File: config.mk
export PLATFORM = ihp-sg13g2
export DESIGN_NAME = pipe_skid_reg_flat
export DESIGN_NICKNAME = d
export VERILOG_FILES = /design/src/rtl/pipe_skid_reg_pkg.sv /design/src/rtl/pipe_skid_reg_if.sv /design/src/rtl/pipe_skid_reg_flopenr.sv /design/src/rtl/pipe_skid_reg.sv /design/src/flat_wrapper.sv
export SDC_FILE = /design/constraint.sdc
export NUM_CORES = 1
export LEC_CHECK = 0
export BUFFER_PORTS_ARGS = -buffer_cell sg13g2_buf_2
export CORE_ASPECT_RATIO = 1.25
export CORE_MARGIN = 18
export CORE_UTILIZATION = 25
export CTS_CLUSTER_DIAMETER = 150
export DETAILED_ROUTE_END_ITERATION = 7
export PLACE_DENSITY_LB_ADDON = 0.15
export SKIP_CTS_REPAIR_TIMING = 1
export SYNTH_ARGS = -nofsm -noshare
export SYNTH_HDL_FRONTEND = slang
export SYNTH_SLANG_ARGS = --single-unit
File: constraint.sdc
create_clock -name clk -period 0.9 [get_ports clk]
set_input_delay 0.135 -clock clk [delete_from_list [all_inputs] [get_ports clk]]
set_output_delay 0.135 -clock clk [all_outputs]
set_load 0.02 [all_outputs]
File: src/rtl/pipe_skid_reg_pkg.sv
// Shared types and constants for the pipe_skid_reg elastic register slice.
package pipe_pkg;

  localparam int WIDTH_DEF = 64;

  typedef enum logic [1:0] {
    EMPTY = 2'd0,
    BUSY  = 2'd1,
    FULL  = 2'd2
  } state_t;

  function automatic logic [31:0] sat_inc32(input logic [31:0] v);
    return (v == 32'hFFFF_FFFF) ? v : v + 32'd1;
  endfunction

endpackage

File: src/rtl/pipe_skid_reg_if.sv
// Valid/ready handshake bundle for pipe_skid_reg; master drives upstream data and downstream ready.
interface pipe_skid_reg_if
  import pipe_pkg::*;
#(
  parameter int N = WIDTH_DEF
);
  logic [N-1:0] d;
  logic         in_valid;
  logic         in_ready;
  logic [N-1:0] q;
  logic         q_valid;
  logic         out_ready;
  logic         flush;

  modport master (
    output d, in_valid, out_ready, flush,
    input  in_ready, q, q_valid
  );

  modport slave (
    input  d, in_valid, out_ready, flush,
    output in_ready, q, q_valid
  );
endinterface

File: src/rtl/pipe_skid_reg_flopenr.sv
// N-bit enabled register with synchronous active-low reset and synchronous clear.
module flopenr #(
  parameter int N = 64
) (
  input  logic         clk,
  input  logic         reset,
  input  logic         clr_i,
  input  logic         en_i,
  input  logic [N-1:0] d_i,
  output logic [N-1:0] q_o
);

  always_ff @(posedge clk) begin
    if (!reset)      q_o <= '0;
    else if (clr_i)  q_o <= '0;
    else if (en_i)   q_o <= d_i;
  end

endmodule

File: src/rtl/pipe_skid_reg.sv
// Two-entry elastic register (main + skid) with registered valid/ready on both sides.
// Optional macro PIPE_SKID_STATS_EN adds a saturating downstream-stall counter.
module pipe_skid_reg
  import pipe_pkg::*;
#(
  parameter int N = WIDTH_DEF
) (
  input  logic          clk,
  input  logic          reset,
  pipe_skid_reg_if.slave bus
`ifdef PIPE_SKID_STATS_EN
  ,
  output logic [31:0]   stall_count
`endif
);

  state_t       state_q, state_d;
  logic         main_en, skid_en, main_from_skid;
  logic [N-1:0] main_d, main_q, skid_q;

  always_ff @(posedge clk) begin
    if (!reset) state_q <= EMPTY;
    else        state_q <= state_d;
  end

  // Handshake outputs come only from state_q so no input reaches them combinationally.
  always_comb begin
    state_d        = state_q;
    main_en        = 1'b0;
    skid_en        = 1'b0;
    main_from_skid = 1'b0;
    unique case (state_q)
      EMPTY: begin
        if (bus.in_valid) begin
          state_d = BUSY;
          main_en = 1'b1;
        end
      end
      BUSY: begin
        if (bus.in_valid && bus.out_ready) begin
          main_en = 1'b1;
        end else if (bus.in_valid) begin
          state_d = FULL;
          skid_en = 1'b1;
        end else if (bus.out_ready) begin
          state_d = EMPTY;
        end
      end
      FULL: begin
        if (bus.out_ready) begin
          state_d        = BUSY;
          main_en        = 1'b1;
          main_from_skid = 1'b1;
        end
      end
      default: state_d = EMPTY;
    endcase
    if (bus.flush) state_d = EMPTY;
  end

  assign main_d = main_from_skid ? skid_q : bus.d;

  flopenr #(.N(N)) u_main (
    .clk   (clk),
    .reset (reset),
    .clr_i (bus.flush),
    .en_i  (main_en),
    .d_i   (main_d),
    .q_o   (main_q)
  );

  flopenr #(.N(N)) u_skid (
    .clk   (clk),
    .reset (reset),
    .clr_i (bus.flush),
    .en_i  (skid_en),
    .d_i   (bus.d),
    .q_o   (skid_q)
  );

  assign bus.q        = main_q;
  assign bus.q_valid  = (state_q != EMPTY);
  assign bus.in_ready = (state_q != FULL);

`ifdef PIPE_SKID_STATS_EN
  logic [31:0] stall_q;

  // Flush deliberately leaves the statistic untouched.
  always_ff @(posedge clk) begin
    if (!reset)                              stall_q <= '0;
    else if (bus.q_valid && !bus.out_ready)  stall_q <= sat_inc32(stall_q);
  end

  assign stall_count = stall_q;
`endif

endmodule

File: src/flat_wrapper.sv
// flat-port wrapper written by rule: the top's interface ports become plain ports
module pipe_skid_reg_flat import pipe_pkg::*;
#(
  parameter int N = WIDTH_DEF
)
  (clk, reset, bus_d, bus_in_valid, bus_out_ready, bus_flush, bus_in_ready, bus_q, bus_q_valid);
  pipe_skid_reg_if #(.N(N)) bus_i ();
  input  logic clk;
  input  logic reset;
  input wire logic [$bits(bus_i.d)-1:0] bus_d;
  input wire logic [$bits(bus_i.in_valid)-1:0] bus_in_valid;
  input wire logic [$bits(bus_i.out_ready)-1:0] bus_out_ready;
  input wire logic [$bits(bus_i.flush)-1:0] bus_flush;
  output wire logic [$bits(bus_i.in_ready)-1:0] bus_in_ready;
  output wire logic [$bits(bus_i.q)-1:0] bus_q;
  output wire logic [$bits(bus_i.q_valid)-1:0] bus_q_valid;
  assign bus_i.d = bus_d;
  assign bus_i.in_valid = bus_in_valid;
  assign bus_i.out_ready = bus_out_ready;
  assign bus_i.flush = bus_flush;
  assign bus_in_ready = bus_i.in_ready;
  assign bus_q = bus_i.q;
  assign bus_q_valid = bus_i.q_valid;
  pipe_skid_reg #(.N(N)) u_core (.clk(clk), .reset(reset), .bus(bus_i));
endmodule
# --- Word-level counts from Yosys, hierarchy flattened ---
# Index checks and enable logic that the tools add are counted.
# Widths: inputs -> output; s select.
op_classes:
  n_mux: 14
  n_bitwise: 1
  n_eq_ne: 7
  reduce_logical: 5
op_table:
  columns: ["operator", "n"]
  rows:
  - ["$mux 64", 1]
  - ["$mux 2", 5]
  - ["$ne 2x2->1 const B", 4]
  - ["$mux 1", 6]
  - ["$pmux 2 s3", 1]
  - ["$reduce_and 4->1", 1]
  - ["$ne 3x3->1 const B", 1]
  - ["$pmux 1 s3", 1]
  - ["$eq 2x1->1 const B", 1]
  - ["$eq 2x2->1 const B", 1]
  - ["$logic_not 2->1", 1]
  - ["$reduce_bool 2->1", 1]
  - ["$reduce_or 2->1", 1]
  - ["$logic_and 1x1->1", 1]
  - ["$not 1->1", 1]
word_totals:
  register_bits: 130
  input_bits: 69
  out_inout_bits: 66

# --- Longest topological paths before layout ---
# Gate-level depths: netlist of run 1.
logic_depth:
  depth_word: 4
  mapped_depth: 8
  mapped_depth_nobuf: 4

# --- By module ---
# Synthesis of run 1 repeated with hierarchy kept, for this count alone.
hier_totals:
  hier_cells: 650
  area_unflattened_um2: 12894.9
modules_own_cells:
  columns: ["mod", "instances", "seq_area_each_um2", "area_per_inst_um2", "cells_each"]
  rows:
  - ["flopenr", 2, 3135.3, 5572.0, 279]
  - ["pipe_skid_reg", 1, 98.0, 1750.9, 92]

# --- Worst setup path before layout of run 1 ---
# Ideal clock, no wire load.
synth_path:
  path_type: "flip-flop to flip-flop"
  start: "reg u_core.state_q[0]"
  end: "reg u_core.u_main.q_o[53]"
  setup_time_ns: 0.122
  path_slack_ns: -0.033
  required_time_ns: 0.778
  period_less_slack_ns: 0.933
  arrival_time_ns: 0.810
  path_buffers: 4
  path_stages_with_launch: 9
  cell_sequence: "dfrbpq_1 > buf_8 > nand3b_1 > buf_2 > o21ai_1 > buf_8 > buf_8 > o21ai_1 > a21oi_2"
synth_via:
  elab_chain_len: 3
  elab_cells_between_ends: 6
  cone_classes: "2 x eq/ne; 3 x mux; 1 x reduce/logical"
synth_rtl:
  columns: ["item", "line", "rtl"]
  rows:
  - ["start, declared", "pipe_skid_reg.sv:17", "state_t state_q, state_d;"]
  - ["start signal, assigned", "pipe_skid_reg.sv:23", "else state_q <= state_d;"]
  - ["$eq 2x2->1", "pipe_skid_reg.sv:32", "unique case (state_q)"]
  - ["$mux 1", "pipe_skid_reg.sv:32", null]
  - ["$mux 64", "pipe_skid_reg.sv:61", "assign main_d = main_from_skid ? skid_q : bus.d;"]
  - ["end signal, assigned", "pipe_skid_reg_flopenr.sv:16", "else if (en_i) q_o <= d_i;"]
  - ["end, declared", "pipe_skid_reg_flopenr.sv:10", "output logic [N-1:0] q_o"]
# Several ways; a longest one is shown, not always the timed one.
# A chain may end at the register's enable or synchronous reset.

# --- Worst setup path after layout of run 1 ---
layout_path:
  start: "reg u_core.state_q[1]"
  end: "out bus_in_ready"
layout_via:
  elab_chain_len: 1
layout_rtl:
  columns: ["item", "line", "rtl"]
  rows:
  - ["$ne 2x2->1", "pipe_skid_reg.sv:83", "assign bus.in_ready = (state_q != FULL);"]
  - ["end, declared", "flat_wrapper.sv:14", "output wire logic [$bits(bus_i.in_ready)-1:0] bus_in_ready;"]
# Every way passes these cells.

==> results.sh, run 1 <==
export IMPL_status="finished, violations left"
export IMPL_violations="max-fanout violations, negative setup slack"
export IMPL_hpwl_um=21200
export IMPL_synth_avg_cell_area_um2=17.2
export IMPL_drc=0
export IMPL_cellLeakagePower_nw=1780
export IMPL_r2r_start="u_core.state_q[1]"
export IMPL_p_clk_share_pct=44.1
export IMPL_critPathKind="flip-flop to primary output"
export IMPL_p_sw_share_pct=17.1
export IMPL_ios=135
export IMPL_power_mw=16.9
export IMPL_startpoint_type="flip-flop"
export IMPL_fp_dieW_um=227
export IMPL_clk_pin_slew_worst_paths_ps=20
export IMPL_synth_distinct_cells=21
export IMPL_place_area_um2=14400
export IMPL_yosys_most_used_dff="dfrbpq_1"
export IMPL_start_util_pct=25.5
export IMPL_synth_top_area_share_pct=55.8
export IMPL_dieHeight_um=275
export IMPL_viasPerCell=4.96
export IMPL_worstMarginPinSlew_ps=176
export IMPL_grt_pass1_wl_um=40900
export IMPL_cts_tree="done"
export IMPL_ff2ff_setup_slack_ps=-130
export IMPL_layout_area_overhead_vs_synth_pct=63.8
export IMPL_synth_area_leader_cell="dfrbpq_1"
export IMPL_holdWs_ps=132
export IMPL_fin_area_um2=18700
export IMPL_maxSlewViolCount=0
export IMPL_synth_area_top_cells="dfrbpq_1, a21oi_1, nand2_1"
export IMPL_clockRootBuffer="buf_8"
export IMPL_worstHoldPathCells=5
export IMPL_hold_violations=0
export IMPL_ys_ff_latch=130
export IMPL_antenna_found_initial=0
export IMPL_antenna_left=0
export IMPL_slowest_stage="dfrbpq_2"
export IMPL_vias=5575
export IMPL_gp_congestion=0.494
export IMPL_grt_overflow=0
export IMPL_reg2reg_depth=7
export IMPL_fp_row_count=62
export IMPL_finalSetupViolations=129
export IMPL_finalCritPeriodShare_pct=118
export IMPL_numPortBuffers=134
export IMPL_max_cap_viol_count=0
export IMPL_ys_seq_area_share_pct=55.8
export IMPL_powerDensity_nw_per_um2=906
export IMPL_max_slew_margin_pct=93.0
export IMPL_htreeDepth=5
export IMPL_grt_usage_pct=5.82
export IMPL_ir_drop_v=0.0131
export IMPL_p_comb_share_pct=8.3
export IMPL_yosys_cell_count_top_type="nand2_1"
export IMPL_totalWireLength_um=28000
export IMPL_slowest_delay_ps=210
export IMPL_p_sw_mw=2.90
export IMPL_holdCritPathClass="input pin to flip-flop"
export IMPL_yosys_top_cells_count="nand2_1, a21oi_1, dfrbpq_1"
export IMPL_worstPathMaxFanout=6
export IMPL_endpoint_kind="primary output"
export IMPL_diodes=0
export IMPL_grt_max_degree=17
export IMPL_finalNetCount=1193
export IMPL_post_route_worst_setup_slack_ps=-159
export IMPL_crit_arrival_ps=920
export IMPL_drive_above_1_share_pct=40.3
export IMPL_cts_buffers=49
export IMPL_clk_path_buf_depth=3
export IMPL_grt_pass1_vias=5829
export IMPL_core_area_um2=44700
export IMPL_dieArea_um2=62400
export IMPL_r2r_end="u_core.u_main.q_o[30]"
export IMPL_synth_warnings=1
export IMPL_seqPwrFrac_pct=47.6
export IMPL_worstPathRequired_ps=760
export IMPL_drt_iter0_drc=175
export IMPL_synthCells=662
export IMPL_hold_start="bus_in_valid"
export IMPL_cts_sinks=130
export IMPL_internal_power_mw=14.0
export IMPL_cp_cell_sequence="nor2b_2 > buf_2 > inv_2 > buf_8"
export IMPL_min_to="u_core.state_q[0]"
export IMPL_first_pass_iters=4
export IMPL_syn_area_um2=11400
export IMPL_drv_fanout=1
export IMPL_skew_ps=5.27
export IMPL_post_drt_wl_per_cell_um=24.9
export IMPL_clock_latency_ps=370
export IMPL_num_tap_cells=0
export IMPL_fmax_ghz=0.944
export IMPL_rsz0062_at_grt="true"
export IMPL_min_period_ps=1060
## layer usage
layer	up-vias	global-route usage [%]	wire length (µm)
Metal2	2385	14.2	15800
Metal5	-	0	0
Metal1	3155	-	-
Metal3	35	9.50	12000
Metal4	0	0	221
## final cells by class
cell class | instances | area, µm²
inverter | 1 | 7.26
fill | 2790 | 26000
tie | 130 | 943
clock inverter | 2 | 10.9
sequential | 130 | 6370
timing repair buffer | 342 | 5140
clock buffer | 49 | 1500
multi-input combinational | 470 | 4700
## power by group through the flow
stage | Clock, mW | Sequential [mW] | Combinational [mW]
2_1_floorplan | 0 | 8.18 | 0.458
3_3_place_gp | 0 | 8.12 | 0.988
3_5_place_dp | 0 | 8.12 | 0.982
4_1_cts | 7.63 | 8.05 | 0.987
5_1_grt | 7.96 | 8.06 | 1.53
6_report | 7.46 | 8.06 | 1.41
## worst max-delay path, delay by kind of cell, from the launching register on
| family | cells | cell delay [ps] |
|---|---|---|
| DFF | 1 | 210 |
| and+or+nand+nor | 1 | 130 |
| buffers and inverters | 3 | 220 |
## worst max path at each step
stage | endpoint | start | cells past startpoint
floorplan | u_core.u_main.q_o[53] | u_core.state_q[0] | 8
global placement | u_core.u_main.q_o[3] | u_core.state_q[1] | 6
detailed placement | u_core.u_main.q_o[3] | u_core.state_q[1] | 6
CTS | bus_in_ready | u_core.state_q[1] | 4
global route | bus_in_ready | u_core.state_q[1] | 4
finish | bus_in_ready | u_core.state_q[1] | 4
## stage by stage
stage	setup TNS, ps	setup WS (ps)	util [%]	cells
global route	-20910	-246	41.8	1124
global placement	-18330	-216	32.2	994
finish	-11070	-159	41.8	1124
CTS	-19430	-259	35.6	1045
floorplan	-1390	-32.7	-	791
detailed placement	-18380	-217	32.2	994
## flip-flops by register name, indices dropped and copies added (netlist names)
| signal | cells |
|---|---|
| u_core.u_skid.q_o | 64 |
| u_core.u_main.q_o | 64 |
| u_core.state_q | 2 |
## logic make-up (layout without fill, tap and decap cells)
group,count (synthesis),count (layout),synth area share (%)
and+or+nand+nor,209,209,13.6
DFF,130,130,55.8
muxes,1,1,0.159
buffers and inverters,61,394,8.73
other,1,130,0.0636
AOI/OAI and AO/OA,260,260,21.6
## cell usage in the layout (no fill, tap or decap)
cell and n:
buf_2 150, nand2_1 133, tiehi 130, dfrbpq_1 128, a21oi_2 99, a21oi_1 94, buf_8 78, o21ai_1 66
dlygate4sd3_1 65, nand2_2 60, buf_1 42, buf_16 41, buf_4 15, nand2b_1 4, nor2_2 3, nor2b_1 2
nor2b_2 2, inv_1 2, dfrbpq_2 2, or2_2 1, a22oi_1 1, nand3b_1 1, mux2_1 1, and2_2 1
or2_1 1, nor3_1 1, inv_2 1
(Power assumes the default switching activity.)
==> inputs of run 2 (changes only) <==
--- a/config.mk
+++ b/config.mk
@@ -8,7 +8,7 @@
 export BUFFER_PORTS_ARGS = -buffer_cell sg13g2_buf_2
 export CORE_ASPECT_RATIO = 1.25
 export CORE_MARGIN = 18
-export CORE_UTILIZATION = 25
+export CORE_UTILIZATION = 50
 export CTS_CLUSTER_DIAMETER = 150
 export DETAILED_ROUTE_END_ITERATION = 7
 export PLACE_DENSITY_LB_ADDON = 0.15
==> results.sh, run 2 (synthesized netlist as in run 1, its figures left out) <==
export IMPL_hpwl_um=19000
export IMPL_num_tap_cells=0
export IMPL_powerDensity_nw_per_um2=939
export IMPL_ir_drop_v=0.0167
export IMPL_finalNonFillerCells=1117
export IMPL_violations="max-fanout violations, negative setup slack"
export IMPL_drc=0
export IMPL_fp_row_count=44
export IMPL_grt_max_degree=17
export IMPL_grt_pass1_wl_um=38400
export IMPL_clk_path_buf_depth=3
export IMPL_finalNetCount=1186
export IMPL_viasPerCell=5.48
export IMPL_layout_area_overhead_vs_synth_pct=56.2
export IMPL_cts_sinks=130
export IMPL_ff2ff_setup_slack_ps=-230
export IMPL_clock_latency_ps=370
export IMPL_worstPathRequired_ps=1130
export IMPL_critPathMostFrequentCell="buf_8"
export IMPL_place_inst=980
export IMPL_critPathKind="flip-flop to flip-flop"
export IMPL_core_area_um2=22400
export IMPL_antenna_left=0
export IMPL_reg_top3="u_core.u_main.q_o (64), u_core.u_skid.q_o (64), u_core.state_q (2)"
export IMPL_min_period_ps=1130
export IMPL_clockRootBuffer="buf_8"
export IMPL_rsz0062_at_grt="true"
export IMPL_slowest_stage="dfrbpq_2"
export IMPL_fmax_ghz=0.883
export IMPL_layout_cells_most_common="buf_2"
export IMPL_diodes=0
export IMPL_endpoint_kind="flip-flop"
export IMPL_place_area_um2=14000
export IMPL_r2r_end="u_core.u_skid.q_o[30]"
export IMPL_fin_area_um2=17800
export IMPL_skew_ps=5.69
export IMPL_vias=6118
export IMPL_worstMarginPinSlew_ps=232
export IMPL_worstPathMaxFanout=7
export IMPL_grt_overflow=0
export IMPL_ios=135
export IMPL_max_cap_viol_count=0
export IMPL_cellLeakagePower_nw=465
export IMPL_min_to="u_core.state_q[1]"
export IMPL_first_pass_iters=4
export IMPL_worstHoldPathCells=3
export IMPL_startpoint_type="flip-flop"
export IMPL_path_buf_inv=4
export IMPL_hold_start="bus_out_ready"
export IMPL_dieArea_um2=35000
export IMPL_antenna_found_initial=0
export IMPL_htreeDepth=5
export IMPL_finalCritPeriodShare_pct=126
export IMPL_gp_congestion=0.537
export IMPL_reg2reg_depth=8
export IMPL_post_route_worst_setup_slack_ps=-232
export IMPL_cts_tree="done"
export IMPL_max_slew_margin_pct=90.7
export IMPL_fp_dieW_um=171
export IMPL_grt_usage_pct=9.61
export IMPL_finalSetupViolations=130
export IMPL_drt_iter0_drc=393
export IMPL_start_util_pct=51.0
export IMPL_holdCritPathClass="input pin to flip-flop"
export IMPL_drive_above_1_share_pct=38.0
export IMPL_totalWireLength_um=28400
export IMPL_r2r_start="u_core.state_q[0]"
export IMPL_grt_pass1_vias=5845
export IMPL_hold_violations=0
export IMPL_clk_pin_slew_worst_paths_ps=30
export IMPL_numPortBuffers=134
export IMPL_fill_cells=853
export IMPL_final_cell_mix="buf_2, nand2_1, tiehi"
export IMPL_drv_fanout=1
export IMPL_slowest_delay_ps=200
export IMPL_maxSlewViolCount=0
export IMPL_cp_cell_sequence="nand2b_1 > buf_1 > nor2_2 > buf_8 > buf_8 > buf_16 > nand2_2 > a21oi_2"
export IMPL_cpLargestDelayFamily="buffers and inverters"
export IMPL_cts_buffers=49
export IMPL_crit_arrival_ps=1360
export IMPL_status="finished, violations left"
export IMPL_post_drt_wl_per_cell_um=25.4
export IMPL_dieHeight_um=205
run 2: metrics by stage:
| step | hold WS (ps) | power, mW | utilization [%] | setup TNS [ps] | worst slack [ps] |
|---|---|---|---|---|---|
| 6_report | 52.0 | 16.7 | 79.7 | -18800 | -232 |
| 2_1_floorplan | 236 | 8.63 | - | -1390 | -32.7 |
| 4_1_cts | -72.9 | 16.4 | 69.3 | -18430 | -223 |
| 5_1_grt | 56.0 | 17.2 | 79.7 | -24650 | -284 |
| 3_5_place_dp | 287 | 9.01 | 62.5 | -16410 | -209 |
| 3_3_place_gp | 285 | 8.98 | 62.5 | -10870 | -146 |
run 2: area by class of cell:
class                           count  area, µm²  area share [%]
Sequential cell                   130       6380            35.8
Multi-Input combinational cell    470       4600            25.8
Timing Repair Buffer              335       4370            24.5
Clock buffer                       49       1500            8.44
Tie cell                          130        943            5.30
Clock inverter                      2       10.9          0.0611
Inverter                            1       7.26          0.0407
run 2: worst reg2reg max path, delay by kind of cell (launching register included):
family,cells,stage delay (ps)
DFF,1,200
AOI/OAI and AO/OA,1,80
and+or+nand+nor,3,300
buffers and inverters,4,420
run 2: how the worst max path moves through the flow:
stage	start	endpoint	slack, ps	cells after the start
4_1_cts	u_core.state_q[1]	u_core.u_main.q_o[40]	-220	6
2_1_floorplan	u_core.state_q[0]	u_core.u_main.q_o[53]	-30	8
5_1_grt	u_core.state_q[0]	u_core.u_skid.q_o[30]	-280	8
6_report	u_core.state_q[0]	u_core.u_skid.q_o[30]	-230	8
3_3_place_gp	bus_out_ready	u_core.u_main.q_o[18]	-150	7
3_5_place_dp	u_core.state_q[1]	u_core.u_main.q_o[40]	-210	6
run 2: report_power, final:
part           switching, mW  total, mW  internal (mW)
sequential            0.0583       8.07           8.01
combinational          0.651       1.25          0.601
clock                   2.14       7.40           5.26
total                   2.85       16.7           13.9
run 2: layer usage:
metal | track usage, % | part of all wire, % | wire length, µm | up-vias
Metal1 | - | - | - | 3125
Metal2 | 24.7 | 57 | 16200 | 2861
Metal3 | 14.8 | 40 | 11300 | 132
Metal4 | 0 | 3.3 | 939 | 0
Metal5 | 0 | 0 | 0 | -
==> inputs of run 3 (changes only) <==
--- a/config.mk
+++ b/config.mk
@@ -11,6 +11,7 @@
 export CORE_UTILIZATION = 50
 export CTS_CLUSTER_DIAMETER = 150
 export DETAILED_ROUTE_END_ITERATION = 7
+export GPL_TIMING_DRIVEN = 0
 export PLACE_DENSITY_LB_ADDON = 0.15
 export SKIP_CTS_REPAIR_TIMING = 1
 export SYNTH_ARGS = -nofsm -noshare
==> results.sh, run 3 (synthesized netlist as in run 1, its figures left out) <==
export IMPL_post_route_worst_setup_slack_ps=-254
export IMPL_num_tap_cells=0
export IMPL_post_drt_wl_per_cell_um=25.5
export IMPL_critPathKind="flip-flop to flip-flop"
export IMPL_worstMarginPinSlew_ps=261
export IMPL_ir_drop_v=0.0155
export IMPL_fin_util_pct=78.9
export IMPL_status="finished, violations left"
export IMPL_wirelength_metal2_um=16600
export IMPL_crit_arrival_ps=1390
export IMPL_cpLargestDelayFamily="buffers and inverters"
export IMPL_cp_cell_sequence="nand3b_1 > buf_2 > o21ai_1 > buf_8 > buf_16 > buf_8 > buf_16 > o21ai_1 > a21oi_2"
export IMPL_ios=135
export IMPL_first_pass_iters=5
export IMPL_powerDensity_nw_per_um2=954
export IMPL_viasPerCell=5.52
export IMPL_drv_fanout=1
export IMPL_holdCritPathClass="input pin to flip-flop"
export IMPL_drt_iter0_drc=365
export IMPL_grt_overflow=0
export IMPL_reg2reg_depth=9
export IMPL_worstPathRequired_ps=1130
export IMPL_start_util_pct=51.0
export IMPL_holdWs_ps=44.6
export IMPL_fin_area_um2=17600
export IMPL_max_slew_margin_pct=89.6
export IMPL_seq_area_um2=6370
export IMPL_clockRootBuffer="buf_8"
export IMPL_cts_sinks=130
export IMPL_finalSetupViolations=126
export IMPL_cp_startpoint="u_core.state_q[0]"
export IMPL_grt_usage_pct=10.3
export IMPL_r2r_start="u_core.state_q[0]"
export IMPL_wl_metal3_um=11000
export IMPL_route_metal4_wl_um=664
export IMPL_hold_violations=0
export IMPL_fill_cells=835
export IMPL_dieHeight_um=205
export IMPL_cellLeakagePower_nw=482
export IMPL_worstHoldPathCells=4
export IMPL_final_cell_mix="nand2_1, buf_2, a21oi_1"
export IMPL_drc=0
export IMPL_fmax_ghz=0.867
export IMPL_hpwl_um=19900
export IMPL_startpoint_type="flip-flop"
export IMPL_finalNetCount=1173
export IMPL_fp_row_count=44
export IMPL_cts_buffers=49
export IMPL_clk_pin_slew_worst_paths_ps=30
export IMPL_numPortBuffers=133
export IMPL_worstPathMaxFanout=8
export IMPL_clk_path_buf_depth=3
export IMPL_diodes=0
export IMPL_gp_congestion=0.532
export IMPL_tns_ps=-21030
export IMPL_hold_start="bus_in_valid"
export IMPL_slowest_stage="dfrbpq_2"
export IMPL_clock_latency_ps=370
export IMPL_violations="max-fanout violations, negative setup slack"
export IMPL_drive_above_1_share_pct=31.4
export IMPL_skew_ps=5.54
export IMPL_totalWireLength_um=28200
export IMPL_top_layer_used="Metal4"
export IMPL_htreeDepth=5
export IMPL_vias=6099
export IMPL_cts_tree="done"
export IMPL_reg_top3="u_core.u_main.q_o (64), u_core.u_skid.q_o (64), u_core.state_q (2)"
export IMPL_slowest_delay_ps=200
export IMPL_dieArea_um2=35000
export IMPL_antenna_found_initial=0
export IMPL_antenna_left=0
export IMPL_path_buf_inv=5
export IMPL_post_place_ws_ps=-771
export IMPL_layout_area_overhead_vs_synth_pct=54.6
export IMPL_fp_dieW_um=171
export IMPL_cp_depth=9
export IMPL_grt_pass1_vias=5863
export IMPL_core_area_um2=22400
export IMPL_layout_cells_most_common="nand2_1"
export IMPL_min_period_ps=1150
export IMPL_max_cap_viol_count=0
export IMPL_finalCritPeriodShare_pct=128
export IMPL_maxSlewViolCount=0
export IMPL_place_area_um2=13900
export IMPL_grt_pass1_wl_um=40900
export IMPL_grt_max_degree=17
export IMPL_multi_input_area_um2=4290
export IMPL_endpoint_kind="flip-flop"
export IMPL_rsz0062_at_grt="true"
==> run 3: power breakdown <==
| group | total (mW) | switching [mW] | internal, mW |
|---|---|---|---|
| logic | 1.31 | 0.640 | 0.673 |
| clock network | 7.46 | 2.20 | 5.27 |
| registers | 8.06 | 0.0522 | 8.01 |
==> run 3: worst paths after layout <==
path / end / slack, ps
setup reg to reg: u_core.u_main.q_o[37] / -250
setup / recovery: u_core.u_main.q_o[37] / -250
hold reg to reg: u_core.u_skid.q_o[1] / 300
hold / removal: u_core.state_q[0] / 40
==> run 3: area by class of cell <==
| type | count | area share [%] |
|---|---|---|
| multi-input cells | 470 | 24.3 |
| tie cells | 130 | 5.35 |
| clock buffers | 49 | 8.53 |
| repair buffers | 264 | 19.6 |
| inverters | 1 | 0.0309 |
| flip-flops and latches | 130 | 36.1 |
| clock inverters | 2 | 0.0617 |
| plain buffers | 58 | 5.94 |
==> run 3: metrics by stage <==
step,total power [mW],std cells
2_1_floorplan,8.63,791
3_3_place_gp,8.96,924
4_1_cts,16.5,1029
5_1_grt,17.3,1104
3_5_place_dp,9.03,978
6_report,16.8,1104
==> run 3: worst register-to-register path, stage delays in order, from the launching register on <==
cell and delay (ps):
dfrbpq_2 200, nand3b_1 120, buf_2 110, o21ai_1 70, buf_8 120, buf_16 80, buf_8 80, buf_16 70
o21ai_1 90, a21oi_2 90
==> run 3: per-layer routing <==
layer	GRT usage (%)	vias up
Metal4	0.0893	0
Metal2	27.5	2838
Metal1	-	3121
Metal5	0	-
Metal3	14.8	140
